===== src/rtl/fpu_shift_pkg.sv =====
// Shared types and constants for the FPU multi-cycle shift sequencer.
package fpu_shift_pkg;

  // Sequencer FSM states
  typedef enum logic [1:0] {
    ST_IDLE  = 2'd0,
    ST_SHIFT = 2'd1,
    ST_DONE  = 2'd2
  } state_e;

  // Operation mode: fixed-distance shift or normalise-to-MSB
  typedef enum logic {
    MODE_SHIFT = 1'b0,
    MODE_NORM  = 1'b1
  } mode_e;

  // Shift direction encoding
  localparam logic DIR_LEFT  = 1'b0;
  localparam logic DIR_RIGHT = 1'b1;

endpackage


===== src/rtl/shift_step.sv =====
// Combinational one-bit logical shifter (zero fill) used once per SHIFT cycle.
module shift_step
  import fpu_shift_pkg::*;
#(
  parameter int unsigned DATA_WIDTH = 32
) (
  input  logic                  dir,
  input  logic [DATA_WIDTH-1:0] data_i,
  output logic [DATA_WIDTH-1:0] step_c
);

  // Single-position shift in the requested direction
  always_comb begin
    step_c = '0;
    if (dir == DIR_RIGHT) begin
      step_c = {1'b0, data_i[DATA_WIDTH-1:1]};
    end else begin
      step_c = {data_i[DATA_WIDTH-2:0], 1'b0};
    end
  end

endmodule


===== src/rtl/shift_sequencer.sv =====
// Multi-cycle shift controller: left/right shift with sticky, or normalise.
// One operation in flight; one bit of shift per cycle.
module shift_sequencer
  import fpu_shift_pkg::*;
#(
  parameter int unsigned DATA_WIDTH = 32,
  parameter int unsigned AMT_WIDTH  = $clog2(DATA_WIDTH) + 1
) (
  input  logic                  clk,
  input  logic                  rst_n,
  input  logic                  in_valid,
  output logic                  in_ready,
  input  logic [DATA_WIDTH-1:0] in_data,
  input  logic [AMT_WIDTH-1:0]  in_amt,
  input  logic                  in_dir,
  input  logic                  in_norm,
  output logic                  out_valid,
  input  logic                  out_ready,
  output logic [DATA_WIDTH-1:0] out_data,
  output logic [AMT_WIDTH-1:0]  out_count,
  output logic                  out_sticky
);

  localparam logic [AMT_WIDTH-1:0] AMT_MAX = AMT_WIDTH'(DATA_WIDTH);

  state_e                  state_q,     state_d;
  mode_e                   mode_q,      mode_d;
  logic                    dir_q,       dir_d;
  logic [DATA_WIDTH-1:0]   data_q,      data_d;
  logic [AMT_WIDTH-1:0]    sat_q,       sat_d;
  logic [AMT_WIDTH-1:0]    count_q,     count_d;
  logic                    sticky_q,    sticky_d;
  logic                    out_valid_q, out_valid_d;
  logic                    in_ready_q,  in_ready_d;

  logic [AMT_WIDTH-1:0]    sat_amt_c;
  logic [DATA_WIDTH-1:0]   step_c;

  // Shift distance clamped to the operand width
  always_comb begin
    sat_amt_c = in_amt;
    if (in_amt > AMT_MAX) begin
      sat_amt_c = AMT_MAX;
    end
  end

  shift_step #(
    .DATA_WIDTH (DATA_WIDTH)
  ) u_step (
    .dir    (dir_q),
    .data_i (data_q),
    .step_c (step_c)
  );

  // Next-state, datapath and handshake flag computation
  always_comb begin
    state_d   = state_q;
    mode_d    = mode_q;
    dir_d     = dir_q;
    data_d    = data_q;
    sat_d     = sat_q;
    count_d   = count_q;
    sticky_d  = sticky_q;

    unique case (state_q)
      ST_IDLE: begin
        if (in_valid) begin
          data_d   = in_data;
          mode_d   = in_norm ? MODE_NORM : MODE_SHIFT;
          dir_d    = in_norm ? DIR_LEFT : in_dir;
          sat_d    = sat_amt_c;
          count_d  = '0;
          sticky_d = 1'b0;
          if (in_norm) begin
            if (in_data == '0) begin
              // Zero cannot be normalised: report a full-width distance
              count_d = AMT_MAX;
              state_d = ST_DONE;
            end else if (in_data[DATA_WIDTH-1]) begin
              state_d = ST_DONE;
            end else begin
              state_d = ST_SHIFT;
            end
          end else if (sat_amt_c == '0) begin
            state_d = ST_DONE;
          end else begin
            state_d = ST_SHIFT;
          end
        end
      end
      ST_SHIFT: begin
        data_d  = step_c;
        count_d = count_q + AMT_WIDTH'(1);
        if (dir_q == DIR_RIGHT) begin
          sticky_d = sticky_q | data_q[0];
        end
        if (mode_q == MODE_NORM) begin
          if (step_c[DATA_WIDTH-1]) begin
            state_d = ST_DONE;
          end
        end else if (count_d == sat_q) begin
          state_d = ST_DONE;
        end
      end
      ST_DONE: begin
        if (out_ready) begin
          state_d = ST_IDLE;
        end
      end
      default: begin
        state_d = ST_IDLE;
      end
    endcase

    out_valid_d = (state_d == ST_DONE);
    in_ready_d  = (state_d == ST_IDLE);
  end

  // State and datapath registers with synchronous active-low reset
  always_ff @(posedge clk) begin
    if (!rst_n) begin
      state_q     <= ST_IDLE;
      mode_q      <= MODE_SHIFT;
      dir_q       <= DIR_LEFT;
      data_q      <= '0;
      sat_q       <= '0;
      count_q     <= '0;
      sticky_q    <= 1'b0;
      out_valid_q <= 1'b0;
      in_ready_q  <= 1'b1;
    end else begin
      state_q     <= state_d;
      mode_q      <= mode_d;
      dir_q       <= dir_d;
      data_q      <= data_d;
      sat_q       <= sat_d;
      count_q     <= count_d;
      sticky_q    <= sticky_d;
      out_valid_q <= out_valid_d;
      in_ready_q  <= in_ready_d;
    end
  end

  assign in_ready   = in_ready_q;
  assign out_valid  = out_valid_q;
  assign out_data   = data_q;
  assign out_count  = count_q;
  assign out_sticky = sticky_q;

endmodule


===== config.mk =====
export PLATFORM = asap7
export DESIGN_NAME = shift_sequencer
export DESIGN_NICKNAME = d
export VERILOG_FILES = /design/src/rtl/fpu_shift_pkg.sv /design/src/rtl/shift_step.sv /design/src/rtl/shift_sequencer.sv
export SDC_FILE = /design/constraint.sdc
export NUM_CORES = 1
export LEC_CHECK = 0
export BUFFER_PORTS_ARGS = -buffer_cell BUFx2_ASAP7_75t_R
export CORE_MARGIN = 1
export CORE_UTILIZATION = 45
export CORNER = WC
export DETAILED_ROUTE_END_ITERATION = 8
export GPL_TIMING_DRIVEN = 0
export HOLD_SLACK_MARGIN = 5.0
export PLACE_DENSITY = 0.83
export SETUP_SLACK_MARGIN = 15.0
export SYNTH_ARGS = -nofsm -noshare
export SYNTH_HDL_FRONTEND = slang
export SYNTH_SLANG_ARGS = --single-unit

===== constraint.sdc =====
# times in ps, capacitances in fF
create_clock -name clk -period 340 [get_ports clk]
set_input_delay 34 -clock clk [delete_from_list [all_inputs] [get_ports clk]]
set_output_delay 34 -clock clk [all_outputs]
set_load 2 [all_outputs]

; Yosys cells after proc, flatten, opt, wreduce, memory -nomap -nowiden
; Cells that the tools add are included.
[classes]
n_bitwise = 1
n_eq_ne = 6
order_cmp = 1
muxes = 23
addsub = 1
reduce_logical = 8
[ops]
columns = op, n
row1 = 32-bit 2-to-1 mux, 2
row2 = 32-bit one-hot mux with 2 select lines, 1
row3 = 32-bit zero test, 1
row4 = 6-bit 2-to-1 mux, 4
row5 = 2-bit 2-to-1 mux, 9
row6 = 6-bit one-hot mux with 2 select lines, 1
row7 = "6-bit by 1-bit adder with 6-bit output, second input constant", 1
row8 = 6-bit == test, 1
row9 = "6-bit > comparator, second input constant", 1
row10 = 6-bit zero test, 1
row11 = 2-bit one-hot mux with 3 select lines, 1
row12 = "2-bit == test, second input constant", 2
row13 = 2-bit zero test, 2
row14 = 1-bit 2-to-1 mux, 4
row15 = "2-bit inequality test, second input constant", 2
row16 = 2-bit AND reduction, 2
row17 = 3-bit AND reduction, 1
row18 = "2-bit by 1-bit == test with 1-bit output, second input constant", 1
row19 = 1-bit one-hot mux with 2 select lines, 1
row20 = 2-bit nonzero test, 1
row21 = 1-bit bitwise OR, 1
[word_totals]
register_bits = 51
input_bits = 44
wordCells = 49
output_inout_bits = 41

; Longest topological paths before layout
[logic_depth]
ltp_word = 8
depth_mapped = 7
ltp_nobuf = 5

; Hierarchy
; Synthesis repeated with hierarchy kept, for this count alone.
[unflattened]
cells_unflattened = 454
hier_area_um2 = 50.199
[by_module_without_submodules]
columns = module, instances, cells_each, area_each_um2
row1 = shift_sequencer, 1, 385, 43.419
row2 = shift_step, 1, 69, 6.780

; Worst setup path after synthesis
; No wires, ideal clock.
[synth_timing]
path_kind = flip-flop to flip-flop
from = reg count_q[3], in the netlist out_count[3]
to = reg state_q[1]
path_slack_ps = -37.4
arrival_time_ps = 348.6
stages_incl_launch_ff = 6
required_time_ps = 311.2
cell_sequence = DFFHQNx1 OR4x2 XNOR2x2 OA21x2 AND4x1 OA31x2
[synth_between]
elab_chain_cells = 5
[synth_lines]
columns = item, line_no
row1 = from (decl), shift_sequencer.sv:31  ; logic [AMT_WIDTH-1:0] count_q, count_d;
row2 = from (signal assigned), shift_sequencer.sv:137  ; count_q <= count_d;
row3 = 6-bit by 1-bit adder with 6-bit output, shift_sequencer.sv:93  ; count_d = count_q + AMT_WIDTH'(1);
row4 = 6-bit == test, shift_sequencer.sv:101  ; end else if (count_d == sat_q) begin
row5 = 2-bit 2-to-1 mux, shift_sequencer.sv:101
row6 = 2-bit 2-to-1 mux, shift_sequencer.sv:97  ; if (mode_q == MODE_NORM) begin
row7 = 2-bit one-hot mux with 3 select lines, shift_sequencer.sv:65  ; unique case (state_q)
row8 = to (signal assigned), shift_sequencer.sv:132  ; state_q <= state_d;
row9 = to (decl), shift_sequencer.sv:26  ; state_e state_q, state_d;
; No other way between the ends.
; A chain may end at the register's enable or synchronous reset.

; Final worst setup path
[layout_timing]
from = reg count_q[0], in the netlist out_count[0]
to = reg state_q[1]
; Same word-level chain as after synthesis.

==> summary.md <==
| Metric | Value |
|---|---|
| Sequential share of the synthesized area | `30.5%` |
| RSZ-0062 raised after global routing | `yes` |
| Root buffer cell | `BUFx2` |
| Worst VDD drop | `3.57 mV` |
| Slew Limit Fails | `0` |
| Vias in the first global route | `4022` |
| Worst Path Arrival | `469 ps` |
| PortBufs | `83` |
| Comb power frac | `40.3%` |
| Critical Path Max Stage Delay | `97 ps` |
| Int Pwr | `0.305 mW` |
| Mapped cell area | `47.9 um2` |
| CP Capture Type | `register` |
| CP top delay family | `simple AND/OR/NAND/NOR gates` |
| Routed len/inst | `2.06 um` |
| Tmin final | `398 ps` |
| Worst setup path endpoint | `state_q[1]` |
| Largest net degree at the start of global routing | `16` |
| Clk Latency, worst-skew pair | `90 ps` |
| Yosys warnings | `1` |
| Crit Path Max Fanout | `5` |
| Layout cell share with drive strength beyond 1 | `59.1%` |
| Status | `finished with violations` |
| Via density | `6.84` |
| Reg-to-Reg Start | `out_count[0]` |
| Clock Skew | `11.6 ps` |
| Worst Setup Path Type | `register to register` |
| Post-synthesis async set-or-reset flop share | `0%` |
| Row count | `37` |
| Worst Reg2Reg Path Length in Cells | `6` |
| Final instance area | `65.9 um2` |
| Average cell area after synthesis | `0.114 um2` |
| Worst path depth | `6` |
| Final setup viols | `39` |
| Filler cells | `519` |
| Clk slew on worst S/H paths | `78 ps` |
| Power density over cell area | `6790 nW/um2` |
| Hold Path Class | `input pin to register` |
| Flop pwr share | `38.5%` |
| Syn Nets | `464` |
| Number of distinct library cells after synthesis | `28` |
| Overflow left after global routing | `0` |
| Commonest register cell after synthesis | `DFFHQNx1` |
| Achievable clock frequency | `2510 MHz` |
| Final core utilization | `64.3%` |
| CP cell instances | `BUFx6f, OR4x2, XNOR2x2, OA21x2, AND4x1, OA31x2` |
| Die W | `12.3 um` |
| CP Data Required Time | `410 ps` |
| Placement-stage cell area | `57.0 um2` |
| Placeable Area | `102 um2` |
| Max-cap violations | `0` |
| Via count | `4223` |
| Flop2flop setup slack | `-58 ps` |
| Routed WL | `1.27 mm` |
| Seq cells post-synth | `50` |
| Worst slew pin tran | `89.3 ps` |
| Clock share of power | `21.2%` |
| Initial Util | `46.7%` |
| Initial DRC count | `61` |
| Failing checks | `negative setup slack` |
| Total track usage | `9.94%` |
| Switching pwr | `0.142 mW` |
| CP Launch Type | `register` |
| Number of buffers and inverters on the critical path | `1` |
| Syn Inst Count | `420` |
| Final hold viol count | `0` |
| Post-DP HPWL | `880 um` |
| Ant. Diodes | `0` |
| Clock sink count | `50` |
| Sw Ratio | `31.7%` |
| Pwr Total | `0.448 mW` |
| Antenna-violating nets left | `0` |
| First-pass DRT Iterations | `4` |
| Die Height | `12.3 um` |
| Critical path launch point | `out_count[0]` |
| PnR worst setup slack | `-58.5 ps` |
| CTS tree | `done` |
| First-pass GRT wire length | `1.94 mm` |
| CTS Buf Count | `5` |
| Pre-CTS WS | `-53.7 ps` |
| Reg2reg end | `state_q[1]` |
| Total Die Area | `152 um2` |
| Ratio of final minimum period to clock period | `117%` |
| Clk buf depth | `2` |
| H-tree depth | `2` |
| Worst path slowest cell | `DFFHQNx1` |
| Area grow syn2layout | `37.7%` |
| DRC viols | `0` |
| Ports | `85` |
| GP Congestion | `0.552` |
| Static Leak | `932 nW` |
| Post-layout nets | `586` |
| Max-slew headroom | `72.1%` |
power by group through the flow:
stage / clock (mW) / combinational, mW / sequential [mW]
3_3_place_gp: 0 / 0.146 / 0.175
5_1_grt: 0.0987 / 0.187 / 0.174
6_report: 0.0948 / 0.181 / 0.173
3_5_place_dp: 0 / 0.148 / 0.176
2_1_floorplan: 0 / 0.115 / 0.174
4_1_cts: 0.0954 / 0.168 / 0.173
state kept, by name (all words and copies together), names as in the netlist:
name / count
out_count: 6
dir_q: 1
sat_q: 6
out_sticky: 1
mode_q: 1
out_data: 32
in_ready: 1
state_q: 2
stage by stage:
stage,hold slack (ps),TNS [ps],std cells
global placement,98.1,-1091,577
finish,8.85,-696,617
CTS,5.17,-635,601
global route,5.15,-1064,617
detailed placement,98.2,-1147,577
floorplan,70.6,-278,420
kinds of logic after synthesis:
kind of cell	after synthesis	share of synthesized area, %
and+or+nand+nor	121	22.9
DFF	50	30.5
buffers and inverters	115	15.3
AOI/OAI and AO/OA	126	28.6
xor gates and xnor gates	8	2.77
worst min path at each step:
stage               slack, ps  depth (start not counted)            to         from
CTS                         5                          2      sat_q[5]        rst_n
global route                5                          3  out_data[12]  in_data[12]
floorplan                  71                          2         dir_q       in_dir
finish                      9                          3   out_data[9]   in_data[9]
global placement           98                          3    state_q[0]        rst_n
detailed placement         98                          3         dir_q       in_dir
synthesized netlist by cell type (3+ instances only):
library cell / n / share of area (%)
AO21x1: 37 / 6.8
INVx1: 48 / 4.4
NAND2x1: 66 / 12
OAI21x1: 3 / 0.73
OA21x2: 10 / 2.1
AND2x2: 3 / 0.55
NOR2x1: 13 / 2.4
XNOR2x1: 3 / 1.1
OR4x1: 9 / 1.9
BUFx2: 47 / 7.2
OA211x2: 69 / 17
XNOR2x2: 5 / 1.7
AND3x1: 14 / 2.6
AOI21x1: 3 / 0.73
OR3x1: 7 / 1.3
BUFx3: 16 / 2.9
DFFHQNx1: 50 / 30
cell type report:
class	instances	area, um2	share of cell area, %
sequential	50	14.6	22.1
tap	74	2.16	3.27
timing repair buffer	152	13.7	20.7
multi-input combinational	255	27.9	42.3
inverter	50	2.33	3.54
buffer	28	4.17	6.32
clock buffer	8	1.12	1.70
cells in the final DEF (no fill, tap or decap), types with 3 or more instances in the layout:
master / instances
INVx2: 3
NAND2x2: 31
XNOR2x2: 5
BUFx4f: 4
AOI21x1: 3
OA21x2: 10
DFFHQNx1: 50
BUFx2: 123
AND3x1: 13
AO21x1: 37
NOR2x1: 13
OAI21x1: 3
OR3x1: 6
NAND2x1: 35
BUFx3: 17
XNOR2x1: 3
BUFx12f: 11
OA211x2: 69
OR4x1: 9
AND2x2: 3
BUFx6f: 31
INVx1: 45
routing by layer:
layer	wire length [um]	track usage, %	vias to the layer above	part of all wire, %
M6	0	0	0	0
M5	49	3.01	0	3.9
M1	-	-	1634	-
M4	153	2.83	59	12
M7	0	0	-	0
M2	432	21.8	2213	34
M3	637	20.7	317	50
tightest hold or removal path, delay by kind of cell:
family	cells	cell delay (ps)
buffers and inverters	1	26
AOI/OAI and AO/OA	2	75
repair_timing:
action,in CTS,in global routing
hold endpoints to repair,11,18
pin swaps,41,44
gates resized for setup,92,39
setup endpoints to repair,47,53
setup buffers,31,17
hold buffers,11,3
gates cloned,9,0
Power figures use the tool's default switching activity.
